==> src/rtl/fifo_tx_sched_if.sv <==
// fifo_tx_sched_if: FIFO status/data and UART line signals of the TX drain scheduler.
interface fifo_tx_sched_if #(parameter int WIDTH = 8);
  logic             tx_en;
  logic             fifo_empty;
  logic             fifo_out_valid;
  logic [WIDTH-1:0] fifo_output;
  logic             fifo_read_en;
  logic             tx;
  logic             tx_busy;
  logic             frame_done;
  logic             rd_err;
  logic [15:0]      tx_count;
  modport master (
    output tx_en, fifo_empty, fifo_out_valid, fifo_output,
    input  fifo_read_en, tx, tx_busy, frame_done, rd_err, tx_count
  );
  modport slave (
    input  tx_en, fifo_empty, fifo_out_valid, fifo_output,
    output fifo_read_en, tx, tx_busy, frame_done, rd_err, tx_count
  );
endinterface

==> src/rtl/fifo_tx_sched.sv <==
// fifo_tx_sched: drains the TX byte FIFO and serializes each byte as an 8N1 UART frame.
// Define TX_PARITY_EN to insert an even-parity bit (8E1).
module fifo_tx_sched #(
  parameter int WIDTH        = 8,
  parameter int CLKS_PER_BIT = 868
) (
  input logic            clk,
  input logic            rst,
  fifo_tx_sched_if.slave b
);
  localparam int CW = $clog2(CLKS_PER_BIT);
  localparam int BW = $clog2(WIDTH);
  localparam logic [CW-1:0] BEND = CW'(CLKS_PER_BIT - 1);
  localparam logic [CW-1:0] BPRE = CW'(CLKS_PER_BIT - 2);
  localparam logic [BW-1:0] LAST = BW'(WIDTH - 1);
  typedef enum logic [2:0] {IDLE, REQ, WAIT, START, DATA, PARITY, STOP} state_t;
  state_t           state;
  logic [CW-1:0]    baud;
  logic [BW-1:0]    bit_idx;
  logic [1:0]       wcnt;
  logic [WIDTH-1:0] shift;
  logic             bit_end;
`ifdef TX_PARITY_EN
  logic             par;
`endif
  assign bit_end = baud == BEND;
  // Outputs are assigned alongside each transition so they describe the state being entered.
  always_ff @(posedge clk) begin
    if (!rst) begin
      state          <= IDLE;
      baud           <= '0;
      bit_idx        <= '0;
      wcnt           <= '0;
      shift          <= '0;
      b.tx           <= 1'b1;
      b.fifo_read_en <= 1'b0;
      b.tx_busy      <= 1'b0;
      b.frame_done   <= 1'b0;
      b.rd_err       <= 1'b0;
      b.tx_count     <= '0;
`ifdef TX_PARITY_EN
      par            <= 1'b0;
`endif
    end else begin
      b.fifo_read_en <= 1'b0;
      b.frame_done   <= 1'b0;
      b.rd_err       <= 1'b0;
      baud           <= baud + 1'b1;
      case (state)
        IDLE: if (b.tx_en && !b.fifo_empty) begin
          state          <= REQ;
          b.fifo_read_en <= 1'b1;
          b.tx_busy      <= 1'b1;
          baud           <= '0;
        end
        REQ: begin
          state <= WAIT;
          wcnt  <= '0;
          baud  <= '0;
        end
        WAIT: if (b.fifo_out_valid) begin
          state   <= START;
          shift   <= b.fifo_output;
          bit_idx <= '0;
          baud    <= '0;
          b.tx    <= 1'b0;
`ifdef TX_PARITY_EN
          par     <= ^b.fifo_output;
`endif
        end else if (wcnt == 2'd2) begin
          state     <= IDLE;
          b.tx_busy <= 1'b0;
          baud      <= '0;
        end else begin
          wcnt     <= wcnt + 1'b1;
          b.rd_err <= wcnt == 2'd1;
        end
        START: if (bit_end) begin
          state <= DATA;
          baud  <= '0;
          b.tx  <= shift[0];
        end
        DATA: if (bit_end) begin
          baud  <= '0;
          shift <= shift >> 1;
          if (bit_idx == LAST) begin
`ifdef TX_PARITY_EN
            state <= PARITY;
            b.tx  <= par;
`else
            state <= STOP;
            b.tx  <= 1'b1;
`endif
          end else begin
            bit_idx <= bit_idx + 1'b1;
            b.tx    <= shift[1];
          end
        end
`ifdef TX_PARITY_EN
        PARITY: if (bit_end) begin
          state <= STOP;
          baud  <= '0;
          b.tx  <= 1'b1;
        end
`endif
        STOP: begin
          if (baud == BPRE) begin
            b.frame_done <= 1'b1;
            b.tx_count   <= b.tx_count + 16'd1;
          end
          if (bit_end) begin
            state     <= IDLE;
            b.tx_busy <= 1'b0;
            baud      <= '0;
          end
        end
        default: begin
          state     <= IDLE;
          b.tx      <= 1'b1;
          b.tx_busy <= 1'b0;
        end
      endcase
    end
  end
endmodule

==> src/flat_wrapper.sv <==
// flat-port wrapper written by rule: the top's interface ports become plain ports
module fifo_tx_sched_flat 
#(
  parameter int WIDTH        = 8,
  parameter int CLKS_PER_BIT = 868
)
  (clk, rst, b_tx_en, b_fifo_empty, b_fifo_out_valid, b_fifo_output, b_fifo_read_en, b_tx, b_tx_busy, b_frame_done, b_rd_err, b_tx_count);
  fifo_tx_sched_if #(.WIDTH(WIDTH)) b_i ();
  input logic clk;
  input logic rst;
  input wire logic [$bits(b_i.tx_en)-1:0] b_tx_en;
  input wire logic [$bits(b_i.fifo_empty)-1:0] b_fifo_empty;
  input wire logic [$bits(b_i.fifo_out_valid)-1:0] b_fifo_out_valid;
  input wire logic [$bits(b_i.fifo_output)-1:0] b_fifo_output;
  output wire logic [$bits(b_i.fifo_read_en)-1:0] b_fifo_read_en;
  output wire logic [$bits(b_i.tx)-1:0] b_tx;
  output wire logic [$bits(b_i.tx_busy)-1:0] b_tx_busy;
  output wire logic [$bits(b_i.frame_done)-1:0] b_frame_done;
  output wire logic [$bits(b_i.rd_err)-1:0] b_rd_err;
  output wire logic [$bits(b_i.tx_count)-1:0] b_tx_count;
  assign b_i.tx_en = b_tx_en;
  assign b_i.fifo_empty = b_fifo_empty;
  assign b_i.fifo_out_valid = b_fifo_out_valid;
  assign b_i.fifo_output = b_fifo_output;
  assign b_fifo_read_en = b_i.fifo_read_en;
  assign b_tx = b_i.tx;
  assign b_tx_busy = b_i.tx_busy;
  assign b_frame_done = b_i.frame_done;
  assign b_rd_err = b_i.rd_err;
  assign b_tx_count = b_i.tx_count;
  fifo_tx_sched #(.WIDTH(WIDTH), .CLKS_PER_BIT(CLKS_PER_BIT)) u_core (.clk(clk), .rst(rst), .b(b_i));
endmodule
==> config.mk <==
export PLATFORM = asap7
export DESIGN_NAME = fifo_tx_sched_flat
export DESIGN_NICKNAME = d
export VERILOG_FILES = /design/src/rtl/fifo_tx_sched_if.sv /design/src/rtl/fifo_tx_sched.sv /design/src/flat_wrapper.sv
export SDC_FILE = /design/constraint.sdc
export NUM_CORES = 1
export LEC_CHECK = 0
export ABC_AREA = 0
export BUFFER_PORTS_ARGS = -buffer_cell BUFx4_ASAP7_75t_R
export CORE_ASPECT_RATIO = 0.9
export CORE_MARGIN = 0.75
export CORE_UTILIZATION = 50
export CORNER = BC
export CTS_CLUSTER_SIZE = 30
export DETAILED_ROUTE_END_ITERATION = 8
export HOLD_SLACK_MARGIN = 8.0
export PLACE_DENSITY = 0.78
export SYNTH_ARGS = -nofsm -noshare
export SYNTH_HDL_FRONTEND = slang
export SYNTH_SLANG_ARGS = --single-unit
==> constraint.sdc <==
# times in ps, capacitances in fF
create_clock -name clk -period 230 [get_ports clk]
set_input_delay 57.5 -clock clk [delete_from_list [all_inputs] [get_ports clk]]
set_output_delay 57.5 -clock clk [all_outputs]
set_load 2 [all_outputs]
# Yosys cells after proc, flatten, opt, wreduce, memory -nomap -nowiden
# Index checks and enable logic that the tools add are counted.
[word_totals]
elab_cells = 93
inputBits = 13
register_bits = 47
[op_classes]
eq_ne = 21
n_reduce_logical = 18
n_bitwise = 4
add_sub_neg = 4
n_mux = 35
[ops]
columns = ["op", "n"]
rows = [
  ["10-bit two-way mux", 4],
  ["10-bit case mux with 4 select lines", 1],
  ["3-bit two-way mux", 10],
  ["10-bit == test (second input constant)", 2],
  ["3-bit case mux with 6 select lines", 1],
  ["16-bit by 1-bit adder with 16-bit output (second input constant)", 1],
  ["8-bit two-way mux", 2],
  ["8-bit case mux with 2 select lines", 1],
  ["2-bit by 1-bit != test with 1-bit output (second input constant)", 6],
  ["10-bit by 1-bit adder with 10-bit output (second input constant)", 1],
  ["1-bit two-way mux", 10],
  ["3-bit == test (second input constant)", 3],
  ["3-bit OR reduction", 3],
  ["2-bit != test (second input constant)", 4],
  ["1-bit case mux with 4 select lines", 2],
  ["4-bit AND reduction", 2],
  ["3-bit by 2-bit == test with 1-bit output (second input constant)", 2],
  ["3-bit case mux with 2 select lines", 1],
  ["2-bit AND reduction", 3],
  ["3-bit AND reduction", 2],
  ["6-bit AND reduction", 1],
  ["5-bit AND reduction", 1],
  ["2-bit two-way mux", 2],
  ["1-bit NOT", 4],
  ["12 further kinds", 13],
]

# Longest topological paths before layout
# Gate-level depths: netlist of run 1.
[depth]
ltp_word = 4
mapped_depth = 7
depth_no_buf = 5

# Worst setup path after synthesis of run 1
# OpenSTA, ideal clock, no wires.
[synth_timing]
path_type = "register to register"
startpoint = "reg u_core.state[0]"
endpoint = "reg, netlist name u_core.b.tx_count[3]"
path_buffers = 1
path_stages_with_launch = 7
setup_ps = 15.2
setup_slack_ps = 25.0
arrival_ps = 189.9
period_less_slack_ps = 205.0
cell_sequence = "DFFHQNx1 > INVx1 > OR5x1 > OR5x1 > BUFx3 > OAI21x1 > OA211x2"
[synth_between]
elab_chain_len = 2
[synth_lines]
columns = ["item", "line", "rtl"]
rows = [
  ["start: declaration", "fifo_tx_sched.sv:17", "state_t state;"],
  ["start signal: assignment", "fifo_tx_sched.sv:30", "state <= IDLE;"],
  ["start signal: assignment", "fifo_tx_sched.sv:51", "state <= REQ;"],
  ["start signal: assignment", "fifo_tx_sched.sv:57", "state <= WAIT;"],
  ["3-bit == test", "fifo_tx_sched.sv:49", "case (state)"],
  ["2-bit AND reduction (no source line)", "n/a", ""],
]
# No other way between the ends.
# A chain may end at the register's enable or synchronous reset.

# Final worst setup path of run 1
[layout_timing]
startpoint = "reg u_core.state[2]"
endpoint = "reg u_core.shift[4]"
[layout_between]
elab_chain_len = 3
word_cells_on_any_way = 7
cone_classes = "eq/ne (4); mux (1); reduce/logical (2)"
[layout_lines]
columns = ["item", "line", "rtl"]
rows = [
  ["3-bit == test or 3-bit by 2-bit == test with 1-bit output (tied branches)", "fifo_tx_sched.sv:49", ""],
  ["2-bit by 1-bit != test with 1-bit output (no source line), or another cell as far along", "n/a", ""],
  ["3-bit AND reduction (no source line)", "n/a", ""],
  ["end signal: assignment", "fifo_tx_sched.sv:63", "shift <= b.fifo_output;"],
  ["end signal: assignment", "fifo_tx_sched.sv:85", "shift <= shift >> 1;"],
  ["end: declaration", "fifo_tx_sched.sv:21", "logic [WIDTH-1:0] shift;"],
]
# Several ways; a longest one is shown, not always the timed one.

==> results of run 1 <==
==> metal layers <==
metal	vias up	track usage, %
M6	0	0
M1	1136	-
M5	0	1.60
M7	-	0
M4	16	2.38
M3	137	15.0
M2	1447	18.3
==> report_power, final <==
group / internal (W) / leakage, nW / total (W) / switching, W
sequential: 0.000354 / 7.69 / 0.000380 / 0.0000261
combinational: 0.000171 / 20.0 / 0.000351 / 0.000179
clock: 0.0000661 / 0.576 / 0.000173 / 0.000107
==> state kept, by name, indices dropped and copies added (netlist names) <==
signal	count
u_core.baud	10
u_core.wcnt	2
u_core.b.rd_err	1
u_core.state	3
u_core.shift	8
u_core.b.tx	1
u_core.b.frame_done	1
u_core.b.tx_busy	1
u_core.bit_idx	3
u_core.b.tx_count	16
u_core.b.fifo_read_en	1
==> Yosys cell counts <==
cell	n	area (um2)
AND2x2	7	0.612
AND3x1	15	1.31
AND3x2	3	0.306
AND4x1	9	0.919
AND5x1	2	0.233
AND5x2	1	0.292
AO21x1	17	1.49
AO222x2	1	0.175
AO31x2	4	0.933
AO32x1	1	0.117
AOI211x1	2	0.350
AOI21x1	3	0.350
BUFx2	11	0.802
BUFx3	3	0.262
DFFHQNx1	47	13.7
INVx1	48	2.10
NAND2x1	9	0.787
NAND3x1	2	0.321
NOR2x1	20	1.75
OA211x2	16	1.87
OA21x2	14	1.43
OAI21x1	7	0.816
OAI22x1	1	0.146
OR2x2	8	0.700
OR3x1	25	2.19
OR4x1	9	0.919
OR5x1	8	0.933
XNOR2x1	1	0.175
XNOR2x2	10	1.60
XOR2x2	1	0.160
==> worst max path at each step <==
stage,depth (start not counted),to,start,slack [ps]
2_1_floorplan,6,u_core.b.tx_count[3],u_core.state[0],25
3_3_place_gp,5,u_core.b.tx_count[11],u_core.state[2],19
3_5_place_dp,5,u_core.b.tx_count[11],u_core.state[2],15
4_1_cts,5,u_core.b.tx_count[11],u_core.state[2],17
5_1_grt,6,u_core.shift[1],u_core.state[2],8
6_report,6,u_core.shift[4],u_core.state[2],16
==> critical path, cell delays in order, from the launching register on <==
cell      delay, ps
DFFHQNx1         53
INVx1            36
AND2x2           22
AND4x1           34
BUFx3            24
OR3x1            14
OA211x2          19
==> per-stage QoR <==
step                std cells  total power [W]
floorplan                 305         0.000685
global placement          396         0.000739
detailed placement        396         0.000743
CTS                       404         0.000906
global route              404         0.000932
finish                    404         0.000903
==> logic make-up (layout without fill, tap and decap cells) <==
logic type / count (synthesis) / after routing / share of synthesized area (%)
compound gates: 66 / 66 / 20.3
xor+xnor: 12 / 12 / 5.14
buf+inv: 62 / 101 / 8.38
flops: 47 / 47 / 36.3
simple gates: 118 / 118 / 29.9
==> area by class of cell <==
type	instances	area, um2	share of cell area (%)
inverters	48	2.10	4.81
clock buffers	6	0.598	1.37
well taps	60	1.75	4.01
flip-flops and latches	47	13.7	31.4
multi-input cells	196	20.9	47.9
clock inverters	2	0.175	0.401
repair buffers	45	4.42	10.1
==> impl_metrics.tcl, run 1 <==
set metrics [dict create \
    r2r_setup_slack_ps 16 \
    min_period_ps 214 \
    power.density_nw_per_um2 20700 \
    start_kind "flop" \
    rr_worst_depth 6 \
    fin_setup_tns_ps 0 \
    grt_pass1_vias 2525 \
    grt_max_degree 34 \
    synth_warnings 1 \
    setup_violations 0 \
    fin_nets 356 \
    crit_type "reg2reg" \
    worst_ep_required_time_ps 263 \
    finalHoldViolCount 0 \
    outcome "complete, no violations" \
    dp_hpwl_um 473 \
    initial_core_util_pct 51.1 \
    drt_iter0_drc 41 \
    io_buffer_count 33 \
    power_leakage_nw 28.2 \
    ys_types 30 \
    cts_tree "done" \
    wl_m2_um 264 \
    holdPathEnd "u_core.b.fifo_read_en" \
    rr_startpoint "u_core.state[2]" \
    ctsResizeCount 0 \
    endpoint_kind "flop" \
    syn_inst 305 \
    synth_seq_cells 47 \
    worstHoldPathCells 2 \
    worstHoldPathType "in2reg" \
    max_clock_freq_mhz 4680 \
    syn2layout_area_growth_pct 15.6 \
    grt_pass1_wl_um 1070 \
    dp_slack_ps 15.1 \
    cts_buffers 5 \
    fillers 405 \
    clock_skew_ps 5.14 \
    design_area_um2 43.6 \
    syn_avg_cell_area_um2 0.124 \
    syn_nets 318 \
    worstReg2RegEnd "u_core.shift[4]" \
    track_usage_pct 7.67 \
    layout_common_cells "INVx1 (48), DFFHQNx1 (47), BUFx4 (33)" \
    die_area_um2 104 \
    finalCritPeriodShare_pct 92.9 \
    clk_path_buf_depth 2 \
    drive_gt1_share_pct 34.3 \
    final_common_cell "INVx1" \
    cts-root-buf "BUFx2" \
    worst_pin_slew_ps 64.3 \
    drc_errors 0 \
    hold_start "b_tx_en" \
    syn_area_um2 37.7 \
    post_dp_cell_area_um2 42.9 \
    ir_worst_vdd_uv 6050 \
    critPathMaxFanout 11 \
    clkTransAtPathRegs_ps 32 \
    worst_slack_ps 16.3 \
    fp.dieW_um 10.7 \
    whs_ps 31.8 \
    fp-row-count 30 \
    n_antenna_cell 0 \
    die_h_um 9.74 \
    core_area_um2 73.9 \
    viasPerCell 6.77 \
    m4_length_um 55 \
    hold_buffers 0 \
    grt_overflow_total 0 \
    ios 34 \
    first_pass_iters 3 \
    finalMaxSlewViolations 0 \
    rsz0062_at_grt "false" \
    wl_per_cell_um 1.57 \
    clock-sinks 47 \
    cts_max_level 2 \
    wirelength_um 636 \
    ant_nets 0 \
    maxCapViolations 0 \
    wl_m3_um 306 \
    slew-limit-headroom_pct 79.9 \
    synth-seq-area-share_pct 36.3 \
    insertion_delay_ps 42 \
    critPathArrivalTime_ps 247 \
    cts_setup_buffers 0 \
    num_vias 2736 \
    highest_layer "M5" \
    place.gp.congestion 0.550 \
    utilization_pct 59.0 \
]
Note: power is estimated with default switching activity, not from simulation.
==> inputs of run 2 (changes only) <==
--- a/config.mk
+++ b/config.mk
@@ -15,6 +15,7 @@
 export DETAILED_ROUTE_END_ITERATION = 8
 export HOLD_SLACK_MARGIN = 8.0
 export PLACE_DENSITY = 0.78
+export RECOVER_POWER = 50
 export SYNTH_ARGS = -nofsm -noshare
 export SYNTH_HDL_FRONTEND = slang
 export SYNTH_SLANG_ARGS = --single-unit
==> run 2 against run 1 <==
  * Cell count unchanged
  * Final area about the same
  * Non-clock buffer count unchanged
  * Clock skew unchanged
  * Fmax unchanged
  * Clock-buffer cell count unchanged
  * Register-to-register slack about the same
  * Die area unchanged
  * Clock power about the same
  * Setup slack about the same
  * Combinational power about the same
  * Sequential cell count unchanged
==> impl_metrics.tcl, run 2 (synthesized netlist as in run 1, its figures left out) <==
set metrics [dict create \
    post_dp_cell_area_um2 42.9 \
    cts-root-buf "BUFx2" \
    insertion_delay_ps 42 \
    power_frac_comb_pct 38.7 \
    die_h_um 9.74 \
    outcome "complete, no violations" \
    p_int_w 0.000590 \
    power.density_nw_per_um2 20700 \
    clk_path_buf_depth 2 \
    finalCritPeriodShare_pct 92.9 \
    min_period_ps 214 \
    place.gp.congestion 0.550 \
    critPathArrivalTime_ps 247 \
    wl_per_cell_um 1.57 \
    start_kind "flop" \
    final_common_cell "INVx1" \
    top_register "u_core.b.tx_count" \
    grt_max_degree 34 \
    cts_buffers 5 \
    clock_skew_ps 5.14 \
    r2r_setup_slack_ps 16 \
    worst_pin_slew_ps 64.3 \
    slew-limit-headroom_pct 79.9 \
    design_area_um2 43.6 \
    rr_worst_depth 6 \
    drive_gt1_share_pct 34.3 \
    grt_pass1_vias 2525 \
    io_buffer_count 33 \
    fin_setup_tns_ps 0 \
    fin_nets 356 \
    worstHoldPathType "in2reg" \
    worst_ep_required_time_ps 263 \
    finalHoldViolCount 0 \
    rr_startpoint "u_core.state[2]" \
    power_leakage_nw 28.1 \
    num_vias 2736 \
    ios 34 \
    clkTransAtPathRegs_ps 32 \
    clock-sinks 47 \
    core_area_um2 73.9 \
    fp-row-count 30 \
    endpoint_kind "flop" \
    cts_max_level 2 \
    first_pass_iters 3 \
    max_clock_freq_mhz 4680 \
    critPathMaxFanout 11 \
    viasPerCell 6.77 \
    ctsResizeCount 0 \
    grt_overflow_total 0 \
    ant_nets 0 \
    reg.largest.list "u_core.b.tx_count: 16 flops, u_core.baud: 10 flops, u_core.shift: 8 flops" \
    die_area_um2 104 \
    pwr-share-clk_pct 19.1 \
    drc_errors 0 \
    rsz0062_at_grt "false" \
    hold_buffers 0 \
    layout_common_cells "INVx1 (48), DFFHQNx1 (47), BUFx4 (33)" \
    sequentialPowerShare_pct 42.1 \
    worstReg2RegEnd "u_core.shift[4]" \
    finalMaxSlewViolations 0 \
    n_antenna_cell 0 \
    largest_reg_flops 16 \
    critical_path.startpoint "u_core.state[2]" \
    ir_worst_vdd_uv 6000 \
    cts_tree "done" \
    endpoint "u_core.shift[4]" \
    dp_hpwl_um 473 \
    p_switching_w 0.000312 \
    fp.dieW_um 10.7 \
    maxCapViolations 0 \
    crit_type "reg2reg" \
    initial_core_util_pct 51.1 \
    setup_violations 0 \
    syn2layout_area_growth_pct 15.5 \
    power_switching_share_pct 34.6 \
    track_usage_pct 7.67 \
    cts_setup_buffers 0 \
    grt_pass1_wl_um 1070 \
    wirelength_um 636 \
    drt_iter0_drc 41 \
]
run 2: cell count changes in the layout (fill, tap and decap cells not counted):
cell | previous run | this run
BUFx2 | 5 | 7
BUFx3 | 12 | 10
run 2: routing by layer:
| layer | wire (um) | global-route usage [%] | up-vias |
|---|---|---|---|
| M7 | 0 | 0 | - |
| M6 | 0 | 0 | 0 |
| M5 | 10 | 1.60 | 0 |
| M4 | 55 | 2.38 | 16 |
| M3 | 306 | 15.0 | 137 |
| M2 | 264 | 18.3 | 1447 |
| M1 | - | - | 1136 |
run 2: layout make-up:
type	count	area, um2
Sequential cell	47	13.7
Clock buffer	6	0.598
Tap cell	60	1.75
Timing Repair Buffer	45	4.39
Clock inverter	2	0.175
Fill cell	405	30.3
Multi-Input combinational cell	196	20.9
Inverter	48	2.10
run 2: stage by stage:
| step | power, W | setup slack (ps) | instances | hold slack, ps | util, % |
|---|---|---|---|---|---|
| CTS | 0.000906 | 16.7 | 404 | 31.0 | 59.0 |
| detailed placement | 0.000743 | 15.1 | 396 | 43.2 | 58.0 |
| global placement | 0.000739 | 18.8 | 396 | 42.8 | 58.0 |
| finish | 0.000902 | 16.3 | 404 | 31.8 | 59.0 |
| floorplan | 0.000685 | 25.0 | 305 | 41.1 | - |
| global route | 0.000930 | 7.56 | 404 | 29.3 | 59.0 |
run 2: power groups by stage:
stage	Clock (W)	Sequential, W	Combinational (W)
finish	0.000173	0.000380	0.000349
global route	0.000183	0.000382	0.000365
CTS	0.000175	0.000380	0.000351
detailed placement	0	0.000393	0.000350
global placement	0	0.000392	0.000347
floorplan	0	0.000385	0.000300
run 2: worst min path at each step:
stage,start,cells after the start,end,slack [ps]
2_1_floorplan,u_core.wcnt[1],1,u_core.b.rd_err,41
3_3_place_gp,u_core.wcnt[1],1,u_core.b.rd_err,43
3_5_place_dp,u_core.wcnt[1],1,u_core.b.rd_err,43
4_1_cts,b_tx_en,2,u_core.b.fifo_read_en,31
5_1_grt,b_tx_en,2,u_core.b.fifo_read_en,29
6_report,b_tx_en,2,u_core.b.fifo_read_en,32
run 2: worst max-delay path, cell delays in order (launching register included):
cell	delay [ps]
DFFHQNx1	53
INVx1	36
AND2x2	22
AND4x1	34
BUFx3	24
OR3x1	14
OA211x2	19
==> inputs of run 3 (changes only) <==
--- a/config.mk
+++ b/config.mk
@@ -7,14 +7,16 @@
 export LEC_CHECK = 0
 export ABC_AREA = 0
 export BUFFER_PORTS_ARGS = -buffer_cell BUFx4_ASAP7_75t_R
+export CELL_PAD_IN_SITES_DETAIL_PLACEMENT = 1
+export CELL_PAD_IN_SITES_GLOBAL_PLACEMENT = 2
 export CORE_ASPECT_RATIO = 0.9
 export CORE_MARGIN = 0.75
-export CORE_UTILIZATION = 50
+export CORE_UTILIZATION = 34
 export CORNER = BC
 export CTS_CLUSTER_SIZE = 30
 export DETAILED_ROUTE_END_ITERATION = 8
 export HOLD_SLACK_MARGIN = 8.0
-export PLACE_DENSITY = 0.78
+export PLACE_DENSITY = 0.83
 export RECOVER_POWER = 50
 export SYNTH_ARGS = -nofsm -noshare
 export SYNTH_HDL_FRONTEND = slang
==> constraint.sdc (replaced) <==
# times in ps, capacitances in fF
create_clock -name clk -period 180 [get_ports clk]
set_input_delay 45 -clock clk [delete_from_list [all_inputs] [get_ports clk]]
set_output_delay 45 -clock clk [all_outputs]
set_load 2 [all_outputs]
==> run 3 against run 2 <==
  * The run now ends with setup timing unresolved
  * Register-to-register slack lost 27 ps
  * Worst hold slack lost 15 ps
  * Setup slack lost 27 ps
  * Non-clock buffer count grew 70
  * First-iteration DRC count grew 17%
  * Clock power grew 66%
  * Critical endpoint is now u_core.b.tx_count[12]
  * Sequential power grew 27%
  * Final area grew 20%
  * Critical path type unchanged
  * Sequential share of layout area shrank 5.1 points
  * Routed wire length grew 34%
  * Die area grew 40%
  * Largest power group is now combinational cells
  * Highest routed layer unchanged
  * Clock-buffer cell count is the same
==> impl_metrics.tcl, run 3 (synthesized netlist as in run 1, its figures left out) <==
set metrics [dict create \
    initial_core_util_pct 35.1 \
    p_int_w 0.000967 \
    fillers 721 \
    m4_usage_pct 1.93 \
    grt_max_degree 25 \
    rsz0062_at_grt "true" \
    layout_common_cells "BUFx3 (65), DFFHQNx1 (43), INVx1 (39)" \
    drc_errors 0 \
    finalMaxSlewViolations 0 \
    worst_pin_slew_ps 40.0 \
    ios 34 \
    fp.dieW_um 12.6 \
    wl_m3_um 421 \
    cp_num_buf_inv 0 \
    critPathMaxFanout 7 \
    worst_slack_ps -10.5 \
    reg.largest.list "u_core.b.tx_count: 16 flops, u_core.baud: 10 flops, u_core.shift: 8 flops" \
    p_switching_w 0.000467 \
    violations "setup timing" \
    place.gp.congestion 0.532 \
    wl_per_cell_um 1.75 \
    clock_skew_ps 3.70 \
    grt_pass1_wl_um 1380 \
    endpoint_kind "flop" \
    final_common_cell "BUFx3" \
    slew-limit-headroom_pct 87.5 \
    clock-sinks 47 \
    fp-row-count 36 \
    crit_type "reg2reg" \
    ant_nets 0 \
    clk_path_buf_depth 2 \
    first_pass_iters 3 \
    drt_iter0_drc 48 \
    use_m3_pct 14.3 \
    post_dp_cell_area_um2 48.0 \
    power_leakage_nw 39.9 \
    worstHoldPathType "in2reg" \
    finalCritPeriodShare_pct 106 \
    grt_overflow_total 0 \
    critical_path.top_delay_family "simple AND/OR/NAND/NOR gates" \
    core_area_um2 108 \
    finalHoldViolCount 0 \
    outcome "complete, but fails checks" \
    start_kind "flop" \
    grt_pass1_vias 3070 \
    cts_max_level 2 \
    finalPower_w 0.00143 \
    sequentialPowerShare_pct 33.5 \
    largest_reg_flops 16 \
    max_clock_freq_mhz 5250 \
    cts_tree "done" \
    m2_usage_pct 16.5 \
    cp_slowest_stage_delay_ps 44 \
    die_h_um 11.5 \
    worstPathCellList "OR5x1 > OR2x2 > OR5x2 > OR4x1 > AND3x2" \
    pwr-share-clk_pct 20.1 \
    min_period_ps 190 \
    io_buffer_count 33 \
    dp_hpwl_um 608 \
    worst_ep_required_time_ps 225 \
    cts-root-buf "BUFx4" \
    num_vias 3143 \
    top_register "u_core.b.tx_count" \
    design_area_um2 52.3 \
    wirelength_um 851 \
    viasPerCell 6.45 \
    power_switching_share_pct 32.6 \
    power.density_nw_per_um2 27400 \
    n_antenna_cell 0 \
    syn2layout_area_growth_pct 38.7 \
    cp_slowest_cell "OR5x2" \
    clkTransAtPathRegs_ps 22 \
    fin_nets 427 \
    cts_buffers 5 \
    track_usage_pct 7.09 \
    insertion_delay_ps 45 \
    wl_m2_um 367 \
    critPathArrivalTime_ps 235 \
    drive_gt1_share_pct 51.1 \
    ir_worst_vdd_uv 12200 \
    top_usage_layer "M2" \
    m4_length_um 50 \
    power_frac_comb_pct 46.4 \
    maxCapViolations 0 \
    setup_violations 29 \
    die_area_um2 145 \
]
run 3: final cells by class:
cell class	count	area (um2)	area share [%]
Inverter	48	2.26	4.32
Clock inverter	2	0.146	0.279
Tap cell	72	2.10	4.01
Multi-Input combinational cell	197	21.9	41.8
Sequential cell	47	13.8	26.3
Clock buffer	6	0.948	1.81
Timing Repair Buffer	115	11.3	21.5
run 3: what timing repair did:
item                       CTS  global route
pin swaps                   24            28
hold buffers                 0             0
setup endpoints to repair   29            35
resized for setup           13            14
cloned                       3             0
setup buffers                8            15
run 3: final timing paths:
path	startpoint	end	slack, ps	cells after the start
hold / removal	b_tx_en	u_core.b.fifo_read_en	17	2
hold reg to reg	u_core.bit_idx[2]	u_core.bit_idx[2]	44	1
setup / recovery	u_core.b.tx_count[2]	u_core.b.tx_count[12]	-10	5
setup reg to reg	u_core.b.tx_count[2]	u_core.b.tx_count[12]	-10	5
run 3: worst register-to-register path: stages (launching register included):
cell and delay [ps]:
DFFHQNx1 40, OR5x1 43, OR2x2 20, OR5x2 44, OR4x1 30, AND3x2 14
run 3: metrics by stage:
stage	setup slack, ps	instances	utilization [%]	hold WS, ps	TNS (ps)
global route	-16.4	487	48.6	16.6	-242
floorplan	-17.5	305	-	41.1	-198
finish	-10.5	487	48.6	17.0	-105
CTS	-10.4	473	47.1	16.5	-89.2
detailed placement	-17.3	454	44.6	43.5	-221
global placement	-14.3	454	44.6	42.8	-189
run 3: power by group through the flow:
stage	combinational (W)	clock (W)	sequential (W)
2_1_floorplan	0.000415	0	0.000500
3_3_place_gp	0.000565	0	0.000497
3_5_place_dp	0.000568	0	0.000498
4_1_cts	0.000627	0.000292	0.000482
5_1_grt	0.000694	0.000303	0.000483
6_report	0.000665	0.000288	0.000481
run 3: per-layer routing:
layer | up-vias | part of all wire (%)
M1 | 1279 | -
M2 | 1729 | 43
M4 | 15 | 5.9
M3 | 120 | 49
M6 | 0 | 0
M5 | 0 | 1.4
M7 | - | 0
